File: src/rtl/vec_issue_ctrl.sv
// Vector instruction issue sequencer: one instruction at a time, expanded into LMUL-group micro-ops.
// Optional feature macro: VEC_ISSUE_FRAC_LMUL_EN (fractional LMUL 1/8..1/2 legal as a single register).
//
// state    | meaning
// ---------+----------------------------------------------------------
// IDLE     | ready for a new instruction
// CHECK    | one cycle: classify config vs. grouped, validate vlmul/alignment
// CONFIG   | one cycle: csr_we pulse
// ISSUE    | emit micro-ops idx 0..nreg-1 under valid/ready
// WAIT_MEM | load/store issued, waiting for LSU completion
module vec_issue_ctrl #(
  parameter int VREG_AW = 5,
  parameter int LMUL_W  = 3
) (
  input  logic               clk,
  input  logic               reset,
  input  logic               inst_valid,
  input  logic [1:0]         inst_type,
  input  logic [VREG_AW-1:0] vd_addr,
  input  logic [VREG_AW-1:0] vs1_addr,
  input  logic [VREG_AW-1:0] vs2_addr,
  input  logic [LMUL_W-1:0]  vlmul,
  output logic               inst_ready,
  output logic               csr_we,
  output logic               uop_valid,
  input  logic               uop_ready,
  output logic [1:0]         uop_type,
  output logic [VREG_AW-1:0] uop_vd,
  output logic [VREG_AW-1:0] uop_vs1,
  output logic [VREG_AW-1:0] uop_vs2,
  output logic               uop_last,
  input  logic               mem_done,
  output logic               busy,
  output logic               illegal
);

  typedef enum logic [2:0] {
    S_IDLE,
    S_CHECK,
    S_CONFIG,
    S_ISSUE,
    S_WAIT_MEM
  } state_e;

  localparam logic [1:0] TYPE_ARITH  = 2'b00;
  localparam logic [1:0] TYPE_CONFIG = 2'b11;

  state_e             state_q, state_d;
  logic [2:0]         idx_q, idx_d;
  logic [1:0]         type_q;
  logic [VREG_AW-1:0] vd_q, vs1_q, vs2_q;
  logic [LMUL_W-1:0]  vlmul_q;

  logic [2:0]         grp_mask;
  logic               lmul_legal;
  logic [VREG_AW-1:0] grp_mask_w;
  logic               misaligned;
  logic               is_arith;
  logic               last_uop;

  // grp_mask = nreg - 1; a base register is aligned when its low bits under the mask are zero
  always_comb begin
    grp_mask   = 3'd0;
    lmul_legal = 1'b0;
    case (vlmul_q)
      LMUL_W'(0): begin grp_mask = 3'd0; lmul_legal = 1'b1; end
      LMUL_W'(1): begin grp_mask = 3'd1; lmul_legal = 1'b1; end
      LMUL_W'(2): begin grp_mask = 3'd3; lmul_legal = 1'b1; end
      LMUL_W'(3): begin grp_mask = 3'd7; lmul_legal = 1'b1; end
`ifdef VEC_ISSUE_FRAC_LMUL_EN
      LMUL_W'(5), LMUL_W'(6), LMUL_W'(7): begin grp_mask = 3'd0; lmul_legal = 1'b1; end
`endif
      default: begin grp_mask = 3'd0; lmul_legal = 1'b0; end
    endcase
  end

  assign is_arith   = (type_q == TYPE_ARITH);
  assign grp_mask_w = VREG_AW'(grp_mask);
  assign misaligned = ((vd_q & grp_mask_w) != '0) ||
                      ((vs2_q & grp_mask_w) != '0) ||
                      (is_arith && ((vs1_q & grp_mask_w) != '0));
  assign last_uop   = (idx_q == grp_mask);

  always_comb begin
    state_d    = state_q;
    idx_d      = idx_q;
    inst_ready = 1'b0;
    csr_we     = 1'b0;
    uop_valid  = 1'b0;
    illegal    = 1'b0;
    case (state_q)
      S_IDLE: begin
        inst_ready = 1'b1;
        if (inst_valid) begin
          state_d = S_CHECK;
          idx_d   = 3'd0;
        end
      end
      S_CHECK: begin
        if (type_q == TYPE_CONFIG) begin
          state_d = S_CONFIG;
        end else if (!lmul_legal || misaligned) begin
          illegal = 1'b1;
          state_d = S_IDLE;
        end else begin
          state_d = S_ISSUE;
        end
      end
      S_CONFIG: begin
        csr_we  = 1'b1;
        state_d = S_IDLE;
      end
      S_ISSUE: begin
        uop_valid = 1'b1;
        if (uop_ready) begin
          idx_d = idx_q + 3'd1;
          if (last_uop) begin
            // a completion already signalled on the final handshake skips WAIT_MEM
            if (is_arith || mem_done) state_d = S_IDLE;
            else                      state_d = S_WAIT_MEM;
          end
        end
      end
      S_WAIT_MEM: begin
        if (mem_done) state_d = S_IDLE;
      end
      default: state_d = S_IDLE;
    endcase
  end

  always_ff @(posedge clk) begin
    if (reset) begin
      state_q <= S_IDLE;
      idx_q   <= 3'd0;
      type_q  <= 2'b00;
      vd_q    <= '0;
      vs1_q   <= '0;
      vs2_q   <= '0;
      vlmul_q <= '0;
    end else begin
      state_q <= state_d;
      idx_q   <= idx_d;
      if (state_q == S_IDLE && inst_valid) begin
        type_q  <= inst_type;
        vd_q    <= vd_addr;
        vs1_q   <= vs1_addr;
        vs2_q   <= vs2_addr;
        vlmul_q <= vlmul;
      end
    end
  end

  assign busy     = (state_q != S_IDLE);
  assign uop_type = type_q;
  assign uop_last = (state_q == S_ISSUE) && last_uop;
  assign uop_vd   = (state_q == S_ISSUE) ? vd_q + VREG_AW'(idx_q) : '0;
  assign uop_vs1  = (state_q == S_ISSUE && is_arith) ? vs1_q + VREG_AW'(idx_q) : '0;
  assign uop_vs2  = (state_q == S_ISSUE) ? vs2_q + VREG_AW'(idx_q) : '0;

endmodule

File: config.mk
export PLATFORM = asap7
export DESIGN_NAME = vec_issue_ctrl
export DESIGN_NICKNAME = d
export VERILOG_FILES = /design/src/rtl/vec_issue_ctrl.sv
export SDC_FILE = /design/constraint.sdc
export NUM_CORES = 1
export LEC_CHECK = 0
export BUFFER_PORTS_ARGS = -buffer_cell BUFx2_ASAP7_75t_R
export CAP_MARGIN = 10
export CELL_PAD_IN_SITES_DETAIL_PLACEMENT = 0
export CELL_PAD_IN_SITES_GLOBAL_PLACEMENT = 1
export CORE_UTILIZATION = 42
export CORNER = WC
export DETAILED_ROUTE_END_ITERATION = 10
export GPL_ROUTABILITY_DRIVEN = 0
export PLACE_DENSITY_LB_ADDON = 0.1
export RECOVER_POWER = 25
export SLEW_MARGIN = 20
export SYNTH_ARGS = -nofsm -noshare
export SYNTH_HDL_FRONTEND = slang
export SYNTH_SLANG_ARGS = --single-unit
File: constraint.sdc
# times in ps, capacitances in fF
create_clock -name clk -period 620 [get_ports clk]
set_input_delay 124 -clock clk [delete_from_list [all_inputs] [get_ports clk]]
set_output_delay 124 -clock clk [all_outputs]
set_load 5 [all_outputs]
==> results.md, run 1 <==
* Status: complete, but fails checks
* Failing checks: max-slew violations
* Total of warnings raised by yosys at 1
* Drc violations at 0
* CP peak stage delay at about 120 ps
* DP Cell Count at roughly 280
* WHS Path Cells at 2
* Actual slew at the worst max-slew pin at 396.4 ps
* Layout Skew at about 6.9 ps
* Vias in the first global route at between 1,500 and 2,000
* Worst skew pair latency at approximately 76 ps
* Worst setup SP type: flop
* P_sw at 75.34 µW
* Post-synthesis compound-gate area fraction at 0.2081
* Antenna cell count at 0
* Area Growth Syn to Fin at 12.85%
* Die H at 9.814 µm
* Post-Syn Area at 25.65 µm²
* Worst Slack Setup Final at 3.889 ps
* Worst-path fanout max at 6
* All-Layer GR Usage at 0.06285
* Critical path arrival at slightly below 500 ps
* Internal power at between 100 and 150 µW
* Vias at 1,888
* Dpl ws at between 60 and 70 ps
* Top post-synthesis cells by area: DFFHQNx1 (30%), OA211x2 (10%), NAND2x1 (5.5%)
* Slew Limit Fails at 32
* CP delay by family, top: flip-flops
* Post-synth top cells: DFFHQNx1 (26), OA211x2 (22), INVx1 (20), NAND2x1 (16), OR2x2 (13)
* Final net count at ~270
* Top Ports at 48
* Peak Freq at 1.623 GHz
* Final Hold Fails at 0
* PwrDens at 6476 nW/µm²
* Sequential fraction of the synthesis area at 0.2956
* WL M2 at ~180 µm
* Drt total wl at 491 µm
* Final TNS setup at 0 ps
* Hold WS at 83.94 ps
* Crit path depth at 6
* Critical path data required time at 496 ps
* Share of the synthesized area in the top cell type at 0.2956
* Post-DP Area at 27.79 µm²
* Die Area at 96.31 µm²
* # fillers at 343
* Leakage power at 381.7 nW
* Drt pass-1 iters at 2
* Overall die width at just under 10 µm
* RSZ-0062 raised after global routing: yes
* Cell count after synthesis at 208
* Top-count cell post-synth: DFFHQNx1
* Worst rel slew slack at -0.2386
* WP buf/inv at 1
* Mean Syn Cell Area at 0.1233 µm²
* Port bufs at 47
* Maximum vdd drop at ~1.3 mV
* Sequential share of power at 0.384
* H-tree levels at 1
* Largest family of logic cells by synthesized area: simple AND/OR/NAND/NOR gates
* CTS max path bufs at 2
* Rows at 28
* Post-synthesis net count at ~240
* Fin crit period at 616.1 ps
* WL M3 at 238 µm
* Synth cell types at 29
* CTS tree: built
* Worst R2R End: vd_q[2]
* DP HPWL at roughly 370 µm
* Cell Chain, Critical Path: OR2x2 > FAx1 > FAx1 > XOR2x2 > AND4x1 > BUFx3
* Slowest CP cell: DFFHQNx2
* M4 Wirelength at roughly 43 µm
* Hold/Removal Path Class: in -> reg
* Crit share post-route at 0.9937
* Iter 0 DRT Violations at 39
* R2R depth at 4
* Simple-Gate Fraction of Synth Area at 0.2581
* Adder-Cell Fraction of Synth Area at 0.04775
* Avg Vias per Cell at around 6.4
* Pin count of the biggest net entering global routing at 33
* Sw Share at 0.4019
* Share of cells above drive strength 1 at 0.5274
* Capturing element type of the critical path: output pin
* R2R Setup Slk at 98 ps
* Hold EP: vd_q[0]
* Kind of critical path: reg -> out
* Crit-path most repeated cell: FAx1
* Async SR Flop Fraction at 0
* Yosys top cell by area: DFFHQNx1
* Hold-fix buffers, CTS at 0
* Fin area at slightly below 30 µm²
* Cts bufs inserted at 3
* Fin cells at 293
* Core ar. at around 59 µm²
* WL/cell at 1.676 µm
* FF-to-FF Start: state_q[0]
* Comb pwr share at 0.519
* #FFs+latches synth at 26
* Top Metal Used: M5
* TritonCTS Sinks at 26
* Xor and xnor fraction of the mapped netlist area at 0.03752
* Top FF cell, synth: DFFHQNx1
* Finish-stage setup viols at 0
* Hold Startpoint: vd_addr[0]
* Initial Utilization at 0.4363
* Share of total power in the clock network at 0.097
* Clock slew at reported path FFs at 70 ps
* # Max-Cap Violations at 0
* First-pass GRT wire length at 787 µm
* Post-route ant nets at 0
* CTS Root Cell: BUFx2
* GRT Residual Overflow at 0
[area by class of cell]
| type | instances | area (µm²) | share of cell area |
|---|---|---|---|
| Multi-Input combinational cell | 131 | 14.14 | 0.4887 |
| Clock buffer | 4 | 0.3353 | 0.01159 |
| Sequential cell | 26 | 7.611 | 0.2630 |
| Tap cell | 56 | 1.633 | 0.05642 |
| Inverter | 21 | 0.9623 | 0.03325 |
| Timing Repair Buffer | 55 | 4.257 | 0.1471 |
[cells in the final DEF (no fill, tap or decap), types with 2 or more instances in the layout]
cell / n
OR3x1: 5
OR4x1: 2
NOR2x1: 5
OA21x2: 9
AND3x1: 11
BUFx3: 7
AOI21x1: 4
AND2x4: 2
OA211x2: 22
AND2x2: 8
AO21x1: 4
AND4x1: 6
BUFx6f: 2
DFFHQNx2: 2
AND5x1: 3
INVx1: 19
DFFHQNx1: 24
OR2x2: 13
BUFx2: 49
FAx1: 6
XOR2x2: 6
NAND2x1: 17
OAI21x1: 4
[power by group through the flow]
| stage | clock (mW) | sequential [mW] | combinational [mW] |
|---|---|---|---|
| global route | 0.0193 | 0.0731 | 0.102 |
| CTS | 0.0185 | 0.0722 | 0.0937 |
| floorplan | 0 | 0.0711 | 0.0995 |
| finish | 0.0182 | 0.0720 | 0.0973 |
| detailed placement | 0 | 0.0740 | 0.0929 |
| global placement | 0 | 0.0738 | 0.0921 |
[registers in the layout, indices dropped and copies added, names as in the netlist]
name / count
vd_q: 5
idx_q: 3
vs2_q: 5
state_q: 3
vs1_q: 5
uop_type: 2
vlmul_q: 3
[routing by layer]
layer / vias to the layer above / global-route usage
M1: 732 / -
M2: 1000 / 0.1281
M3: 120 / 0.1227
M4: 36 / 0.02639
M5: 0 / 0.02969
M6: 0 / 0
M7: - / 0
[stage by stage]
| step | utilization | power, mW |
|---|---|---|
| after CTS | 0.4841 | 0.1843 |
| after global placement | 0.4727 | 0.1660 |
| final | 0.4923 | 0.1874 |
| after detailed placement | 0.4727 | 0.1669 |
| after global routing | 0.4923 | 0.1942 |
| after floorplan | - | 0.1706 |
[worst max path at each step]
stage	from	endpoint	slack, ps
detailed placement	idx_q[0]	uop_vs1[3]	66
floorplan	idx_q[0]	uop_vs1[3]	69
global route	idx_q[0]	uop_vs1[3]	-16
CTS	idx_q[0]	uop_vs1[3]	-4
global placement	idx_q[0]	uop_vs1[3]	70
finish	idx_q[0]	uop_vs1[3]	4
[worst reg2reg max path, stage delays in order, from the launching register on]
cell and delay, ps:
DFFHQNx1 118, AND3x1 59, NAND2x1 183, OR2x2 101, OA211x2 41
[logic make-up (layout without fill, tap and decap cells)]
group | Yosys count | in the layout
and+or+nand+nor | 72 | 72
buffers and inverters | 51 | 80
AOI/OAI and AO/OA | 47 | 47
DFF | 26 | 26
adders and majority gates | 6 | 6
xor gates and xnor gates | 6 | 6
[timing repair]
item                       4_1_cts  5_1_grt
setup endpoints to repair        9        9
pin swaps                        0        6
resized for setup                3       14
setup buffers                    4        3
hold endpoints to repair         0        0
Note: power is estimated with default switching activity, not from simulation.
==> run 2, diff against run 1 <==
--- a/config.mk
+++ b/config.mk
@@ -11,10 +11,12 @@
 export CELL_PAD_IN_SITES_GLOBAL_PLACEMENT = 1
 export CORE_UTILIZATION = 42
 export CORNER = WC
+export CTS_CLUSTER_SIZE = 10
 export DETAILED_ROUTE_END_ITERATION = 10
 export GPL_ROUTABILITY_DRIVEN = 0
 export PLACE_DENSITY_LB_ADDON = 0.1
 export RECOVER_POWER = 25
+export SETUP_SLACK_MARGIN = 40.0
 export SLEW_MARGIN = 20
 export SYNTH_ARGS = -nofsm -noshare
 export SYNTH_HDL_FRONTEND = slang
==> run 2 against run 1 <==
Net effect:
- the run ends with max-slew violations, negative setup slack unresolved
- clock skew up 0.16 ps
- register-to-register slack worse by 18 ps
- final area up 2.0%
- total power up 2.5%
- cell count up 2.4%
- combinational power up 6%
- wire length up 3.1%
- maximum frequency down 1.0%
- sequential power down 1%
- count of clock-buffer cells in the layout unchanged
- critical path depth up 1
- largest power group unchanged
- sequential share of layout area down 0.52 points
==> results.md, run 2 (same netlist as run 1, synthesis figures left out) <==
* Status: complete, but fails checks
* Failing checks: max-slew violations, negative setup slack
* WHS Path Cells at 2
* H-tree levels at 1
* TritonCTS Sinks at 26
* R2R depth at 5
* Capturing element type of the critical path: output pin
* RSZ-0062 raised after global routing: yes
* Top Registers: vd_q x5, vs1_q x5, vs2_q x5
* CTS tree: built
* Cell Chain, Critical Path: OR2x2 > FAx1 > FAx1 > BUFx3 > OAI21x1 > AND5x1 > BUFx3
* CP startpoint: idx_q[0]
* CTS max path bufs at 2
* Peak Freq at ~1.6 GHz
* Commonest non-fill, non-tap cell in the layout: BUFx2
* WL/cell at between 1.5 and 2 µm
* Rows at 28
* First-pass GRT wire length at 811 µm
* R2R Setup Slk at 80 ps
* Worst rel slew slack at -0.2260
* Leakage power at ~400 nW
* Fin crit period at 622.5 ps
* Hold-fix buffers, CTS at 0
* Slew Limit Fails at 32
* Power, Total at a little under 200 µW
* Pin count of the biggest net entering global routing at 33
* Antenna cell count at 0
* Hold/Removal Path Class: in -> reg
* # Max-Cap Violations at 0
* DP Cell Count at 282
* Iter 0 DRT Violations at 30
* Slowest CP cell: DFFHQNx2
* Drt pass-1 iters at 2
* DP HPWL at 370.4 µm
* Clock slew at reported path FFs at between 70 and 80 ps
* Share of cells above drive strength 1 at 0.5287
* Worst setup SP type: flop
* CP peak stage delay at between 100 and 150 ps
* Multi-input logic area at ~14 µm²
* CTS Root Cell: BUFx2
* Fin cells at 300
* Critical path arrival at 499 ps
* FF-to-FF Start: state_q[1]
* Vias in the first global route at 1,895
* Kind of critical path: reg -> out
* Final net count at approximately 280
* Maximum vdd drop at approximately 1.3 mV
* Drt total wl at 506 µm
* Overall die width at 9.814 µm
* Final Hold Fails at 0
* Worst R2R End: vd_q[2]
* Die H at 9.814 µm
* Hold EP: vd_q[0]
* Worst skew pair latency at 76 ps
* Avg Vias per Cell at 6.460
* Area Growth Syn to Fin at 15.12%
* Core ar. at 58.79 µm²
* Initial Utilization at 0.4363
* Hold Startpoint: vd_addr[0]
* Finish-stage setup viols at 1
* PwrDens at about 6500 nW/µm²
* Port bufs at 47
* Post-route ant nets at 0
* Top Ports at 48
* Crit share post-route at 1.004
* # fillers at approximately 340
* Seq. cell area at 7.611 µm²
* Worst Slack Setup Final at -2.543 ps
* Commonest cells after routing, fill and taps aside: BUFx2 (51), DFFHQNx1 (24), OA211x2 (22), INVx1 (21), NAND2x1 (17)
* Die Area at 96.31 µm²
* Critical path data required time at 496 ps
* Final TNS setup at -2.543 ps
* Dpl ws at 65.96 ps
* Actual slew at the worst max-slew pin at 392.3 ps
* Cts bufs inserted at 3
* GRT Residual Overflow at 0
* Vias at 1,938
* Worst-path fanout max at 6
* All-Layer GR Usage at 0.06461
* Drc violations at 0
* Layout Skew at approximately 7 ps
-- run 2: cell count changes in the layout (fill, tap and decap cells not counted), sizes merged --
cell	delta
BUF	+6
INV	+1
-- run 2: layout make-up --
class                      instances  area share
multi-input combinational        131      0.4785
sequential                        26      0.2578
timing repair buffer              61      0.1630
tap                               56     0.05531
inverter                          21     0.03259
clock buffer                       4     0.01136
timing repair inverter             1    0.001481
-- run 2: worst max path at each step --
stage | slack (ps) | cells past startpoint | to
detailed placement | 66 | 6 | uop_vs1[3]
CTS | -6 | 7 | uop_vs1[4]
global route | -22 | 7 | uop_vs1[4]
global placement | 70 | 6 | uop_vs1[3]
floorplan | 69 | 6 | uop_vs1[3]
finish | -3 | 7 | uop_vs1[4]
-- run 2: power breakdown --
| part | total [mW] | internal, mW | switching [mW] |
|---|---|---|---|
| Combinational | 0.103 | 0.0508 | 0.0517 |
| Clock | 0.0182 | 0.00621 | 0.0120 |
| Sequential | 0.0711 | 0.0579 | 0.0131 |
-- run 2: worst max-delay path: cells and delay by family (launching register included) --
family | cells | cell delay, ps
adder cells (fa/ha/maj) | 2 | 93
flip-flops | 1 | 120
AND/OR/NAND/NOR | 2 | 111
buffers and inverters | 2 | 81
AO/OA/AOI/OAI | 1 | 17
-- run 2: through the flow --
stage,utilization,hold slack [ps],area (µm²)
global route,0.5022,77.92,29.52
detailed placement,0.4727,128.1,27.79
finish,0.5022,83.23,29.52
CTS,0.4975,82.61,29.25
global placement,0.4727,124.8,27.79
floorplan,-,118.3,25.65
-- run 2: timing repair --
item                       in CTS  in global routing
gates cloned                    0                  1
hold endpoints to repair        0                  0
setup buffers                  10                  3
pin swaps                      11                  8
gates resized for setup        20                  2
setup endpoints to repair      17                 14
-- run 2: routing by layer --
layer | global-route usage | vias to the layer above | wire length, µm | share of wire
M3 | 0.1268 | 125 | 241 | 0.48
M1 | - | 746 | - | -
M6 | 0 | 0 | 0 | 0
M7 | 0 | - | 0 | 0
M4 | 0.02639 | 38 | 46 | 0.091
M2 | 0.1311 | 1029 | 181 | 0.36
M5 | 0.03100 | 0 | 37 | 0.073
==> run 3, diff against run 2 <==
--- a/config.mk
+++ b/config.mk
@@ -7,14 +7,12 @@
 export LEC_CHECK = 0
 export BUFFER_PORTS_ARGS = -buffer_cell BUFx2_ASAP7_75t_R
 export CAP_MARGIN = 10
-export CELL_PAD_IN_SITES_DETAIL_PLACEMENT = 0
-export CELL_PAD_IN_SITES_GLOBAL_PLACEMENT = 1
-export CORE_UTILIZATION = 42
+export CORE_UTILIZATION = 54
 export CORNER = WC
 export CTS_CLUSTER_SIZE = 10
 export DETAILED_ROUTE_END_ITERATION = 10
 export GPL_ROUTABILITY_DRIVEN = 0
-export PLACE_DENSITY_LB_ADDON = 0.1
+export PLACE_DENSITY = 0.81
 export RECOVER_POWER = 25
 export SETUP_SLACK_MARGIN = 40.0
 export SLEW_MARGIN = 20
==> run 3 against run 2 <==
Net effect:
- the run now ends clean
- clock power shrank 6%
- cell count is 0.33% higher
- worst hold slack worse by 2.4 ps
- flip-flop and latch count unchanged
- global-route usage up 1.3 points
- combinational power barely moved
- largest cell class unchanged
==> results.md, run 3 (same netlist as run 1, synthesis figures left out) <==
* Maximum vdd drop at 1.506 mV
* Port bufs at 47
* Worst-path fanout max at 4
* Fin cells at 301
* Power, Total at between 150 and 200 µW
* Critical path data required time at 496 ps
* CP startpoint: idx_q[0]
* TritonCTS Sinks at 26
* Worst skew pair latency at 78 ps
* Peak Freq at roughly 1.6 GHz
* Final Hold Fails at 0
* Finish-stage setup viols at 0
* Layout Skew at between 7 and 8 ps
* Fin crit period at about 600 ps
* Drt pass-1 iters at 3
* Core ar. at about 46 µm²
* Vias at 1,896
* Hold Startpoint: vs1_addr[1]
* Critical path arrival at 487 ps
* Hold/Removal Path Class: in -> reg
* Slew Limit Fails at 0
* Drc violations at 0
* Vias in the first global route at 1,819
* Post-route ant nets at 0
* Status: completed
* Sw Share at 0.4059
* CTS tree: built
* CTS max path bufs at 2
* FF-to-FF Start: idx_q[0]
* Top Ports at 48
* Final TNS setup at 0 ps
* All-Layer GR Usage at 0.07737
* Antenna cell count at 0
* Cts bufs inserted at 3
* Die H at 8.891 µm
* Capturing element type of the critical path: output pin
* Rows at 25
* Sequential share of power at 0.376
* Die Area at roughly 80 µm²
* Share of cells above drive strength 1 at 0.5578
* P_sw at 77.42 µW
* DP Cell Count at 277
* Leakage power at between 400 and 500 nW
* Final net count at 283
* # Max-Cap Violations at 0
* Drt total wl at ~480 µm
* Actual slew at the worst max-slew pin at 197.9 ps
* Kind of critical path: reg -> out
* Area Growth Syn to Fin at 18.14%
* Worst setup SP type: flop
* First-pass GRT wire length at 782 µm
* Commonest cells after routing, fill and taps aside: BUFx2 (55), DFFHQNx1 (25), OA211x2 (22), INVx1 (19), NAND2x1 (16)
* Crit share post-route at 0.9849
* Worst rel slew slack at 0.3815
* Top Registers: vd_q x5, vs1_q x5, vs2_q x5
* H-tree levels at 1
* Internal power at about 110 µW
* Avg Vias per Cell at 6.299
* RSZ-0062 raised after global routing: yes
* Pin count of the biggest net entering global routing at 33
* Share of total power in the clock network at 0.090
* Clock slew at reported path FFs at 73 ps
* Post-layout util at 0.6545
* Iter 0 DRT Violations at 38
* Initial Utilization at 0.5540
* CTS Root Cell: BUFx2
* GRT Residual Overflow at 0
* Overall die width at around 8.9 µm
* WL/cell at 1.605 µm
* DP HPWL at roughly 350 µm
* Commonest non-fill, non-tap cell in the layout: BUFx2
* PwrDens at 6295 nW/µm²
* Comb pwr share at 0.534
[run 3: layer usage]
metal / vias up / routed length [µm] / GRT usage
M1: 760 / - / -
M2: 977 / 162 / 0.1583
M3: 129 / 238 / 0.1571
M4: 30 / 54 / 0.02748
M5: 0 / 28 / 0.03378
M6: 0 / 0 / 0
M7: - / 0 / 0
[run 3: what timing repair did]
action	4_1_cts	5_1_grt
hold buffers	0	0
setup buffers	10	8
gates resized for setup	25	5
setup endpoints to repair	13	13
pin swaps	12	4
[run 3: final timing paths]
path | end | slack (ps) | cells after the start
worst max-delay path | uop_vs2[3] | 9 | 7
worst min-delay path | vs1_q[1] | 81 | 2
worst max register to register | state_q[2] | 164 | 10
worst min register to register | idx_q[2] | 128 | 2
[run 3: critical path, stage by stage (launching register included)]
cell      delay, ps
DFFHQNx1        108
BUFx6f           38
OR2x2            37
FAx1             42
FAx1             62
XOR2x2           65
AND2x4           28
BUFx6f           27
[run 3: power by group through the flow]
| stage | registers, mW | clock network, mW | logic, mW |
|---|---|---|---|
| 2_1_floorplan | 0.0711 | 0 | 0.0995 |
| 3_3_place_gp | 0.0738 | 0 | 0.0919 |
| 3_5_place_dp | 0.0740 | 0 | 0.0923 |
| 4_1_cts | 0.0719 | 0.0170 | 0.0994 |
| 5_1_grt | 0.0728 | 0.0181 | 0.107 |
| 6_report | 0.0717 | 0.0171 | 0.102 |
[run 3: layout make-up]
| cell class | instances | area (µm²) |
|---|---|---|
| clock buffer | 3 | 0.2187 |
| clock inverter | 1 | 0.07290 |
| fill | 247 | 15.99 |
| inverter | 21 | 0.9769 |
| multi-input combinational | 131 | 14.20 |
| sequential | 26 | 7.596 |
| tap | 50 | 1.458 |
| timing repair buffer | 69 | 5.774 |
[run 3: per-stage QoR]
stage | hold slack, ps | cell area, µm² | worst slack [ps]
final | 80.83 | 30.30 | 9.388
after global routing | 76.09 | 30.30 | -6.886
after CTS | 80.93 | 29.32 | -3.509
after detailed placement | 127.0 | 27.69 | 69.54
after global placement | 126.4 | 27.69 | 76.10
after floorplan | 118.3 | 25.65 | 69.11
